--- config.mk ---
export PLATFORM = ihp-sg13g2
export DESIGN_NAME = spi_arbiter
export DESIGN_NICKNAME = d
export VERILOG_FILES = /design/src/rtl/spi_arb_pkg.sv /design/src/rtl/rr_priority.sv /design/src/rtl/spi_arbiter.sv
export SDC_FILE = /design/constraint.sdc
export NUM_CORES = 1
export LEC_CHECK = 0
export BUFFER_PORTS_ARGS = -buffer_cell sg13g2_buf_2
export CORE_AREA = 20 20 95 98
export CTS_CLUSTER_DIAMETER = 40
export CTS_CLUSTER_SIZE = 8
export DETAILED_ROUTE_END_ITERATION = 16
export DIE_AREA = 0 0 115 118
export PLACE_DENSITY = 0.86
export SETUP_SLACK_MARGIN = 0.3
export SYNTH_ARGS = -nofsm -noshare
export SYNTH_HDL_FRONTEND = slang
export SYNTH_SLANG_ARGS = --single-unit
--- constraint.sdc ---
create_clock -name clk -period 1 [get_ports clk]
set_clock_uncertainty 0.05 [all_clocks]
set_input_delay 0.1 -clock clk [delete_from_list [all_inputs] [get_ports clk]]
set_output_delay 0.1 -clock clk [all_outputs]
set_load 0.1 [all_outputs]
--- src/rtl/spi_arb_pkg.sv ---
// Shared definitions for the SPI master arbiter: parameter defaults, FSM
// state encoding and the transfer-counter width helper.
package spi_arb_pkg;

  localparam int N_REQ_DEF       = 3;
  localparam int DATA_W_DEF      = 8;
  localparam int XFER_CYCLES_DEF = 8;

  // slaveSelect on the Master is fixed at two bits, which bounds N_REQ to 4.
  localparam int SEL_W = 2;

  typedef enum logic [1:0] {
    IDLE  = 2'd0,
    START = 2'd1,
    SHIFT = 2'd2,
    DONE  = 2'd3
  } arb_state_t;

  // The counter is loaded with cycles-1, so $clog2(cycles) bits suffice.
  function automatic int cnt_width(input int cycles);
    return (cycles > 1) ? $clog2(cycles) : 1;
  endfunction

  localparam int CNT_W_DEF = cnt_width(XFER_CYCLES_DEF);

endpackage

--- src/rtl/rr_priority.sv ---
// Combinational round-robin picker: the first set request at or above the
// pointer, wrapping modulo N_REQ. Usable by any shared-resource arbiter.
module rr_priority
  import spi_arb_pkg::*;
#(
  parameter int N_REQ = N_REQ_DEF
) (
  input  logic [N_REQ-1:0] req,
  input  logic [SEL_W-1:0] ptr,
  output logic [SEL_W-1:0] winner,
  output logic             valid
);

  // Scan from the farthest offset down to the pointer so the nearest set
  // request is written last and wins, without needing an early loop exit.
  always_comb begin
    // NOTE: every combinational output gets a default before any conditional
    // assignment; otherwise a path leaving it untouched infers a latch.
    winner = '0;
    valid  = 1'b0;
    for (int off = N_REQ - 1; off >= 0; off--) begin
      if (req[(int'(ptr) + off) % N_REQ]) begin
        winner = SEL_W'((int'(ptr) + off) % N_REQ);
        valid  = 1'b1;
      end
    end
  end

endmodule

--- src/rtl/spi_arbiter.sv ---
// Shares one SPI Master among N_REQ requesters: round-robin grant, a timed
// fixed-length transfer, and a one-cycle acknowledge carrying the RX word.
module spi_arbiter
  import spi_arb_pkg::*;
#(
  parameter int N_REQ       = N_REQ_DEF,
  parameter int DATA_W      = DATA_W_DEF,
  parameter int XFER_CYCLES = XFER_CYCLES_DEF
) (
  input  logic                      clk,
  input  logic                      reset,
  input  logic [N_REQ-1:0]          req,
  input  logic [N_REQ*DATA_W-1:0]   req_data,
  output logic [N_REQ-1:0]          ack,
  output logic [DATA_W-1:0]         rsp_data,
  output logic                      busy,
  output logic                      start,
  output logic [SEL_W-1:0]          slaveSelect,
  output logic [DATA_W-1:0]         masterDataToSend,
  input  logic [DATA_W-1:0]         masterDataReceived
);

  localparam int              CNT_W    = cnt_width(XFER_CYCLES);
  localparam logic [CNT_W-1:0] CNT_LOAD = CNT_W'(XFER_CYCLES - 1);

  arb_state_t       state;
  arb_state_t       state_next;
  logic [SEL_W-1:0] ptr;
  logic [SEL_W-1:0] pick;
  logic             pick_valid;
  logic [CNT_W-1:0] cnt;
  logic             grant;
  logic             shift_last;

  rr_priority #(
    .N_REQ (N_REQ)
  ) u_rr (
    .req    (req),
    .ptr    (ptr),
    .winner (pick),
    .valid  (pick_valid)
  );

  assign grant      = (state == IDLE) && pick_valid;
  assign shift_last = (state == SHIFT) && (cnt == '0);

  function automatic logic [SEL_W-1:0] next_ptr(input logic [SEL_W-1:0] w);
    return (w == SEL_W'(N_REQ - 1)) ? '0 : w + 1'b1;
  endfunction

  always_ff @(posedge clk or negedge reset) begin
    if (!reset) begin
      state <= IDLE;
    end else begin
      // NOTE: sequential state is updated with non-blocking assignments so
      // every flop samples the pre-edge values regardless of process order.
      state <= state_next;
    end
  end

  // Next-state logic and the state-decoded outputs. Decoding start/busy/ack
  // straight from the state register makes them clear the moment reset hits.
  always_comb begin
    state_next = state;
    start      = 1'b0;
    busy       = 1'b1;
    ack        = '0;
    unique case (state)
      IDLE: begin
        busy = 1'b0;
        if (pick_valid) state_next = START;
      end
      START: begin
        start      = 1'b1;
        state_next = SHIFT;
      end
      SHIFT: begin
        if (shift_last) state_next = DONE;
      end
      DONE: begin
        for (int i = 0; i < N_REQ; i++) begin
          ack[i] = (slaveSelect == SEL_W'(i));
        end
        state_next = IDLE;
      end
      default: state_next = IDLE;
    endcase
  end

  // Grant registers, transfer counter and RX capture. slaveSelect doubles as
  // the registered winner index that steers ack in DONE.
  always_ff @(posedge clk or negedge reset) begin
    if (!reset) begin
      ptr              <= '0;
      slaveSelect      <= '0;
      masterDataToSend <= '0;
      cnt              <= '0;
      rsp_data         <= '0;
    end else begin
      if (grant) begin
        slaveSelect      <= pick;
        masterDataToSend <= req_data[pick*DATA_W +: DATA_W];
        ptr              <= next_ptr(pick);
      end
      if (state == START) begin
        cnt <= CNT_LOAD;
      end else if ((state == SHIFT) && (cnt != '0)) begin
        cnt <= cnt - 1'b1;
      end
      if (shift_last) begin
        rsp_data <= masterDataReceived;
      end
    end
  end

endmodule

==> results.json, run 1 <==
{
  "syn_nets": 184,
  "ir_drop_mv": 13.2,
  "num_vias": 1482,
  "path_clk_slew_ns": 0.05,
  "min_to": "rsp_data[3]$_DFFE_PN0P_",
  "r2r_setup_slack_ns": -0.08,
  "syn-instance-count": 147,
  "tapCellCount": 0,
  "tightest_slew_ns": 0.255,
  "post-route-period-util_pct": 108,
  "max_freq_ghz": 0.923,
  "max-slew-margin-rel_pct": 89.8,
  "combPwrFrac_pct": 62.1,
  "hp-class": "input pin to register",
  "dp_cells": 219,
  "drt-total-wl_um": 7000,
  "cap_violations": 0,
  "hold_ws_ns": 0.0502,
  "switching_share_pct": 40.9,
  "design_area_um2": 4100,
  "drt_iter0_drc": 72,
  "cp_max_fo": 7,
  "p_int_uw": 4310,
  "fin_crit_ns": 1.08,
  "cp-start-kind": "register",
  "vias_per_cell": 5.88,
  "p_per_area_nw_per_um2": 1780,
  "instances_no_fill": 252,
  "antenna_found_initial": 0,
  "p_seq_share_pct": 31.9,
  "clock_power_share_pct": 6.1,
  "rsz0062_at_grt": "yes",
  "die-area_um2": 13600,
  "drive_gt1_share_pct": 49.6,
  "n_antenna_cell": 0,
  "outcome": "finished with violations",
  "hold_start": "masterDataReceived[3]",
  "placed_area_um2": 3190,
  "die_h_um": 118,
  "cp_data_required_time_ns": 1.01,
  "wl_per_cell_um": 27.8,
  "synth_seq_area_share_pct": 49.2,
  "setup_viol": 23,
  "grt_remaining_overflow": 0,
  "switching_power_uw": 2980,
  "clock_latency_ns": 0.20,
  "r2r-start": "state[1]$_DFFE_PN0P_",
  "cp-end-kind": "register",
  "hold_violations": 0,
  "worst_slack_ns": -0.0836,
  "grt_max_degree": 9,
  "holdPathStages": 2,
  "cts-root-buf": "buf_4",
  "grtUsageTotal_pct": 6.87,
  "place.gp.congestion": 0.499,
  "pre_cts_ws_ns": 0.00343,
  "std_cell_rows": 19,
  "die_w_um": 115,
  "grt_pass1_wl_um": 10100,
  "drv_fanout": 0,
  "cts_tree": "built",
  "final_antenna_net_count": 0,
  "grt_pass1_vias": 1438,
  "cts_sinks": 24,
  "drcViolationCount": 0,
  "areaGrowthSynthToFinish_pct": 71.4,
  "ys_seq_elements": 24,
  "p_leak_uw": 0.132,
  "drv_slew": 0,
  "yosys_warnings": 1,
  "htree_levels": 2,
  "clockBufferDepth": 2,
  "crit_type": "register to register",
  "fin_nets": 288,
  "ioPinCount": 60,
  "place.port_buffers": 59,
  "cp-startpoint": "state[1]$_DFFE_PN0P_",
  "r2r_end": "masterDataToSend[7]$_DFFE_PN0P_",
  "synth_cell_types": 26,
  "netlist_area_um2": 2390,
  "worstPathArrival_ns": 1.10,
  "core_region_area_um2": 5340,
  "drtPass1Iterations": 4,
  "dp_hpwl_um": 4820,
  "avgSynthCellArea_um2": 16.3,
  "violations": "negative setup slack",
  "start_util_pct": 44.7,
  "cts_buffers": 5,
  "r2r_cells": 8
}
==> cell usage after synthesis, drive strengths merged <==
| library cell | count | area share (%) |
|---|---|---|
| nand3b | 1 | 0.53 |
| xor2 | 1 | 0.61 |
| and3 | 1 | 0.53 |
| buf | 13 | 5.5 |
| or2 | 8 | 3.0 |
| nor2b | 4 | 1.5 |
| o21ai | 9 | 3.4 |
| a221oi | 1 | 0.61 |
| inv | 7 | 1.8 |
| dfrbpq | 24 | 49 |
| a21oi | 1 | 0.38 |
| nor2 | 7 | 2.3 |
| or3 | 1 | 0.53 |
| nand3 | 16 | 6.1 |
| mux2 | 8 | 6.1 |
| nand4 | 16 | 7.3 |
| nor3 | 3 | 1.1 |
| nand2 | 13 | 3.9 |
| a21o | 1 | 0.53 |
| a22oi | 6 | 2.7 |
| nand2b | 6 | 2.3 |
==> worst max path at each step <==
stage	end	slack, ns	depth (start not counted)
6_report	masterDataToSend[7]$_DFFE_PN0P_	-0.08	8
5_1_grt	slaveSelect[0]$_DFFE_PN0P_	-0.14	9
4_1_cts	masterDataToSend[6]$_DFFE_PN0P_	-0.008	8
3_5_place_dp	slaveSelect[0]$_DFFE_PN0P_	0.003	6
3_3_place_gp	slaveSelect[0]$_DFFE_PN0P_	0.01	6
2_1_floorplan	ack[2]	-0.08	2
==> sequential cells by signal, indices dropped and copies added (netlist names) <==
register / cells
slaveSelect: 2
state: 2
rsp_data: 8
cnt: 3
masterDataToSend: 8
ptr: 1
==> critical path, cell delays in order, from the launching register on <==
cell	delay (ns)
dfrbpq_2	0.21
buf_2	0.08
nor2_2	0.11
buf_8	0.11
inv_8	0.02
a21o_1	0.13
buf_8	0.10
nand2_2	0.03
nand4_1	0.10
==> routing by layer <==
| layer | share of wire [%] | GRT usage [%] | up-vias | routed length, um |
|---|---|---|---|---|
| Metal1 | - | - | 749 | - |
| Metal2 | 60 | 19.3 | 682 | 4190 |
| Metal3 | 37 | 9.06 | 51 | 2590 |
| Metal4 | 3.1 | 0.172 | 0 | 216 |
| Metal5 | 0 | 0 | - | 0 |
==> power groups by stage <==
stage	logic, uW	registers (uW)	clock network [uW]
after floorplan	1280	3200	0
after global placement	3090	2150	0
after detailed placement	3130	2170	0
after CTS	4170	2280	438
after global routing	4720	2360	477
final	4520	2320	441
==> placed cells by master, fill, tap and decap left out, drive strengths merged <==
cell and n:
a21oi 1, inv 7, nand3 16, a22oi 6
a21o 1, nand3b 1, xor2 1, dfrbpq 24
o21ai 9, nor2 7, and3 1, or3 1
buf 118, a221oi 1, nor3 3, or2 8
nand2 13, mux2 8, nor2b 4, nand4 16
nand2b 6
==> per-stage QoR <==
stage          total power (uW)  setup TNS [ns]  util, %
4_1_cts                    6880         -0.0163     73.3
3_3_place_gp               5230               0     59.7
2_1_floorplan              4490          -0.764        -
3_5_place_dp               5310               0     59.7
5_1_grt                    7550           -1.97     76.6
6_report                   7280          -0.657     76.6
==> layout make-up <==
type / instances / area, um2
inverters: 7 / 65.3
flip-flops and latches: 24 / 1200
clock buffers: 8 / 94.3
fillers: 196 / 1250
repair buffers: 110 / 1610
multi-input cells: 103 / 1120
==> repair_timing <==
| action | CTS | global route |
|---|---|---|
| setup buffers | 17 | 8 |
| gates cloned | 0 | 0 |
| endpoints found under the setup margin | 46 | 39 |
| resized for setup | 77 | 21 |
| hold endpoints to repair | 0 | 0 |
| pin swaps | 19 | 9 |
| hold buffers | 0 | 0 |
==> cell families (layout without fill, tap and decap cells) <==
group / count (synthesis) / count (layout) / synth area share, %
compound gates: 18 / 18 / 7.66
flops: 24 / 24 / 49.2
xor+xnor: 1 / 1 / 0.607
simple gates: 76 / 76 / 29.2
mux: 8 / 8 / 6.07
buf+inv: 20 / 125 / 7.29
Power figures use the tool's default switching activity.
==> inputs of run 2 (changes only) <==
--- a/config.mk
+++ b/config.mk
@@ -5,13 +5,13 @@
 export SDC_FILE = /design/constraint.sdc
 export NUM_CORES = 1
 export LEC_CHECK = 0
-export BUFFER_PORTS_ARGS = -buffer_cell sg13g2_buf_2
-export CORE_AREA = 20 20 95 98
+export CORE_AREA = 20 20 93 96
 export CTS_CLUSTER_DIAMETER = 40
 export CTS_CLUSTER_SIZE = 8
 export DETAILED_ROUTE_END_ITERATION = 16
-export DIE_AREA = 0 0 115 118
-export PLACE_DENSITY = 0.86
+export DIE_AREA = 0 0 113 116
+export DONT_BUFFER_PORTS = 1
+export PLACE_DENSITY = 0.76
 export SETUP_SLACK_MARGIN = 0.3
 export SYNTH_ARGS = -nofsm -noshare
 export SYNTH_HDL_FRONTEND = slang
==> run 2 against run 1 <==
  * The flow finishes with violations (negative hold slack, negative setup slack)
  * Global-route usage rose by 0.30 points
  * Sequential share of layout area rose by 1.5 points
  * First-iteration DRC count rose by 83%
  * Count of clock-buffer cells in the layout did not move
  * Critical path depth fell by 2
  * Clock power barely moved
  * Critical endpoint is now rsp_data[6]$_DFFE_PN0P_
==> results.json, run 2 (synthesis gave the netlist of run 1 again) <==
{
  "clock_latency_ns": 0.20,
  "drive_gt1_share_pct": 41.9,
  "max_freq_ghz": 0.948,
  "fill_cells": 203,
  "cts_tree": "built",
  "tightest_slew_ns": 0.153,
  "totalNegativeSetupSlack_ns": -0.362,
  "clockBufferDepth": 2,
  "hold_violations": 24,
  "place.gp.congestion": 0.580,
  "crit_chain": "buf_2 > nand2b_1 > nand2b_2 > nor2b_2 > buf_8 > mux2_1",
  "areaGrowthSynthToFinish_pct": 63.5,
  "final_antenna_net_count": 0,
  "grt_max_degree": 25,
  "drtPass1Iterations": 4,
  "cts_buffers": 5,
  "path_clk_slew_ns": 0.05,
  "core_region_area_um2": 5210,
  "cp_max_fo": 8,
  "critPathMaxStageDelay_ns": 0.21,
  "worstPathArrival_ns": 1.09,
  "fin_crit_ns": 1.05,
  "rsz0062_at_grt": "yes",
  "mostFrequentLayoutCells": "buf_8, buf_1, dfrbpq_2",
  "r2r_cells": 6,
  "p_leak_uw": 0.130,
  "r2r_end": "rsp_data[6]$_DFFE_PN0P_",
  "die_w_um": 113,
  "cts-root-buf": "buf_4",
  "cts_sinks": 24,
  "reg.largest.list": "masterDataToSend x8, rsp_data x8, cnt x3",
  "post-route-period-util_pct": 105,
  "final_common_cell": "buf_8",
  "cp_data_required_time_ns": 1.03,
  "crit_type": "register to register",
  "fin_nets": 258,
  "hp-class": "input pin to async pin",
  "p_per_area_nw_per_um2": 1890,
  "drt-total-wl_um": 7200,
  "fin_util_pct": 75.0,
  "tapCellCount": 0,
  "die_h_um": 116,
  "vias_per_cell": 6.50,
  "ioPinCount": 60,
  "r2r_setup_slack_ns": -0.05,
  "pre_cts_ws_ns": -0.0618,
  "setup_viol": 12,
  "grt_remaining_overflow": 0,
  "std_cell_rows": 19,
  "n_antenna_cell": 0,
  "antenna_found_initial": 0,
  "start_util_pct": 45.9,
  "htree_levels": 2,
  "die-area_um2": 13100,
  "ir_drop_mv": 14.6,
  "violations": "negative hold slack, negative setup slack",
  "cp-start-kind": "register",
  "crit_slowest_cell": "dfrbpq_2",
  "instances_no_fill": 222,
  "cp-end-kind": "register",
  "max-slew-margin-rel_pct": 93.9,
  "dp_cells": 175,
  "grt_pass1_wl_um": 10100,
  "wl_per_cell_um": 32.4,
  "worst_slack_ns": -0.0546,
  "hold_ws_ns": -0.0513,
  "cap_violations": 0,
  "grt_pass1_vias": 1359,
  "dp_hpwl_um": 4640,
  "drv_slew": 0,
  "drcViolationCount": 0,
  "drt_iter0_drc": 132,
  "num_vias": 1442,
  "r2r-start": "state[1]$_DFFE_PN0P_",
  "drv_fanout": 0,
  "outcome": "finished with violations",
  "grtUsageTotal_pct": 7.18,
  "place.port_buffers": 0
}
run 2: cell count changes in the layout (fill, tap and decap cells not counted), sizes merged:
cell         change
buf             -40
dlygate4sd3     +10
run 2: how the worst max path moves through the flow:
stage                                          start  depth (start not counted)  slack, ns                               to
after floorplan           slaveSelect[1]$_DFFE_PN0P_                          2      -0.08                           ack[2]
after global placement    slaveSelect[0]$_DFFE_PN0P_                          5       0.02  masterDataToSend[1]$_DFFE_PN0P_
after detailed placement  slaveSelect[0]$_DFFE_PN0P_                          5      -0.06  masterDataToSend[7]$_DFFE_PN0P_
after CTS                       state[0]$_DFFE_PN0P_                          4      -0.01                           ack[2]
after global routing            state[1]$_DFFE_PN0P_                          6      -0.11          rsp_data[6]$_DFFE_PN0P_
final                           state[1]$_DFFE_PN0P_                          6      -0.05          rsp_data[6]$_DFFE_PN0P_
run 2: what timing repair did:
item                                   4_1_cts  5_1_grt
pin swaps                                   24       26
endpoints found under the hold margin       34       25
resized for setup                           73       34
setup buffers                               19       10
setup endpoints to repair                   46       45
hold buffers                                 9        1
run 2: area by class of cell:
cell class | count | area (um2) | share of cell area [%]
Sequential cell | 24 | 1210 | 30.9
Timing Repair Buffer | 80 | 1430 | 36.6
Clock buffer | 8 | 94.3 | 2.42
Multi-Input combinational cell | 103 | 1120 | 28.6
Inverter | 7 | 56.2 | 1.44
run 2: power breakdown:
group / total, uW / internal (uW) / switching (uW)
logic: 4620 / 2170 / 2450
clock network: 442 / 218 / 223
registers: 2330 / 2020 / 310
total: 7400 / 4410 / 2980
run 2: critical path: cells and delay by family, from the launching register on:
family                 cells  cell delay, ns
and+or+nand+nor            3            0.31
buffers and inverters      2            0.20
DFF                        1            0.21
muxes                      1            0.17
run 2: layer usage:
layer   vias to the layer above  routed length, um  GRT usage, %
Metal5                        -                  0             0
Metal4                        0                567         0.321
Metal3                       87               2970          10.4
Metal2                      668               3670          19.0
Metal1                      687                  -             -
run 2: metrics by stage:
stage / total power [uW] / cell area (um2)
3_3_place_gp: 5080 / 2740
2_1_floorplan: 4490 / 2430
5_1_grt: 7680 / 3910
4_1_cts: 6720 / 3580
3_5_place_dp: 5200 / 2740
6_report: 7400 / 3910
==> inputs of run 3 (changes only) <==
--- a/config.mk
+++ b/config.mk
@@ -11,6 +11,7 @@
 export DETAILED_ROUTE_END_ITERATION = 16
 export DIE_AREA = 0 0 113 116
 export DONT_BUFFER_PORTS = 1
+export MAX_ROUTING_LAYER = Metal4
 export PLACE_DENSITY = 0.76
 export SETUP_SLACK_MARGIN = 0.3
 export SYNTH_ARGS = -nofsm -noshare
==> run 3 against run 2 <==
  * The flow still finishes with violations (negative hold slack, negative setup slack)
  * Via count decreased by 1.2%
  * Total power increased by 0.95%
  * Routed wire length increased by 2.3%
  * Maximum frequency decreased by 1.2%
  * Non-clock buffer count unchanged
  * Critical path type unchanged
==> results.json, run 3 (synthesis gave the netlist of run 1 again) <==
{
  "cp-start-kind": "register",
  "cts-root-buf": "buf_4",
  "outcome": "finished with violations",
  "clockBufferDepth": 2,
  "areaGrowthSynthToFinish_pct": 64.4,
  "r2r_end": "rsp_data[6]$_DFFE_PN0P_",
  "final_common_cell": "buf_8",
  "die-area_um2": 13100,
  "die_h_um": 116,
  "hold_violations": 24,
  "drv_slew": 0,
  "drt-total-wl_um": 7370,
  "max_freq_ghz": 0.937,
  "reg.largest.list": "masterDataToSend x8, rsp_data x8, cnt x3",
  "crit_type": "register to register",
  "rsz0062_at_grt": "yes",
  "grt_pass1_wl_um": 10100,
  "fill_cells": 200,
  "std_cell_rows": 19,
  "cap_violations": 0,
  "drcViolationCount": 0,
  "wl_per_cell_um": 33.2,
  "cp_max_fo": 8,
  "start_util_pct": 45.9,
  "p_per_area_nw_per_um2": 1900,
  "grt_remaining_overflow": 0,
  "n_antenna_cell": 0,
  "ir_drop_mv": 14.8,
  "r2r_cells": 6,
  "cts_sinks": 24,
  "drtPass1Iterations": 4,
  "cts_buffers": 5,
  "seq_area_um2": 1210,
  "grt_pass1_vias": 1363,
  "die_w_um": 113,
  "cp_data_required_time_ns": 1.03,
  "place.gp.congestion": 0.726,
  "fin_nets": 258,
  "drive_gt1_share_pct": 41.9,
  "cts_tree": "built",
  "ioPinCount": 60,
  "grt_max_degree": 25,
  "drt_iter0_drc": 143,
  "tapCellCount": 0,
  "grtUsageTotal_pct": 9.94,
  "dr_wl_metal3_um": 2980,
  "dp_hpwl_um": 4640,
  "route.metal4.wl_um": 470,
  "mostFrequentLayoutCells": "buf_8, buf_1, dfrbpq_2",
  "instances_no_fill": 222,
  "clock_latency_ns": 0.20,
  "total_power_uw": 7470,
  "fin_crit_ns": 1.07,
  "tightest_slew_ns": 0.180,
  "wl_metal2_um": 3910,
  "place.port_buffers": 0,
  "worstPathArrival_ns": 1.09,
  "p_leak_uw": 0.130,
  "violations": "negative hold slack, negative setup slack",
  "num_vias": 1424,
  "final_antenna_net_count": 0,
  "setup_viol": 15,
  "hold_ws_ns": -0.0510,
  "hp-class": "input pin to async pin",
  "vias_per_cell": 6.41,
  "dp_cells": 175,
  "multi_input_area_um2": 1120,
  "cp-end-kind": "register",
  "drv_fanout": 0,
  "worst_slack_ns": -0.0673,
  "htree_levels": 2,
  "max-slew-margin-rel_pct": 92.8,
  "antenna_found_initial": 0,
  "path_clk_slew_ns": 0.05,
  "core_region_area_um2": 5210,
  "post-route-period-util_pct": 107,
  "r2r-start": "state[1]$_DFFE_PN0P_",
  "r2r_setup_slack_ns": -0.07
}
==> run 3: changes by cell type in the layout (fill, tap and decap cells not counted) <==
cell	before	now
buf_16	6	7
buf_8	31	30
==> run 3: power breakdown <==
group | internal (uW) | total (uW) | switching (uW)
clock | 218 | 440 | 222
sequential | 2020 | 2340 | 317
combinational | 2210 | 4690 | 2470
==> run 3: cell type report <==
type | count | area share [%]
Multi-Input combinational cell | 103 | 28.4
Clock buffer | 8 | 2.40
Inverter | 7 | 1.43
Timing Repair Buffer | 80 | 37.0
Sequential cell | 24 | 30.8
==> run 3: metrics by stage <==
stage	setup WS (ns)	utilization (%)	setup TNS, ns	instance area [um2]
6_report	-0.0673	75.5	-0.518	3930
5_1_grt	-0.106	75.5	-1.29	3930
4_1_cts	-0.0116	68.8	-0.0223	3580
3_5_place_dp	-0.0618	52.6	-0.272	2740
3_3_place_gp	0.0182	52.6	0	2740
2_1_floorplan	-0.0796	-	-0.764	2430
==> run 3: layer usage <==
layer	vias to the layer above	track usage, %	share of wire (%)
Metal5	-	-	0
Metal4	0	0.321	6.4
Metal3	72	10.3	40
Metal2	666	19.1	53
Metal1	686	-	-
==> run 3: worst max path at each step <==
stage | end | cells past startpoint | slack [ns] | startpoint
after global placement | masterDataToSend[1]$_DFFE_PN0P_ | 5 | 0.02 | slaveSelect[0]$_DFFE_PN0P_
after floorplan | ack[2] | 2 | -0.08 | slaveSelect[1]$_DFFE_PN0P_
after detailed placement | masterDataToSend[7]$_DFFE_PN0P_ | 5 | -0.06 | slaveSelect[0]$_DFFE_PN0P_
final | rsp_data[6]$_DFFE_PN0P_ | 6 | -0.07 | state[1]$_DFFE_PN0P_
after global routing | rsp_data[6]$_DFFE_PN0P_ | 6 | -0.11 | state[1]$_DFFE_PN0P_
after CTS | ack[2] | 4 | -0.01 | state[0]$_DFFE_PN0P_
==> run 3: critical path, stage by stage, from the launching register on <==
cell	delay, ns
dfrbpq_2	0.21
buf_2	0.09
nand2b_1	0.10
nand2b_2	0.14
nor2b_2	0.08
buf_8	0.11
mux2_1	0.18
==> run 3: timing repair <==
action                                  in CTS  in global routing
hold buffers                                 9                  1
pin swaps                                   24                 27
setup buffers                               19                 10
resized for setup                           73                 35
endpoints found under the hold margin       34                 25
cloned                                       0                  0
endpoints found under the setup margin      46                 45
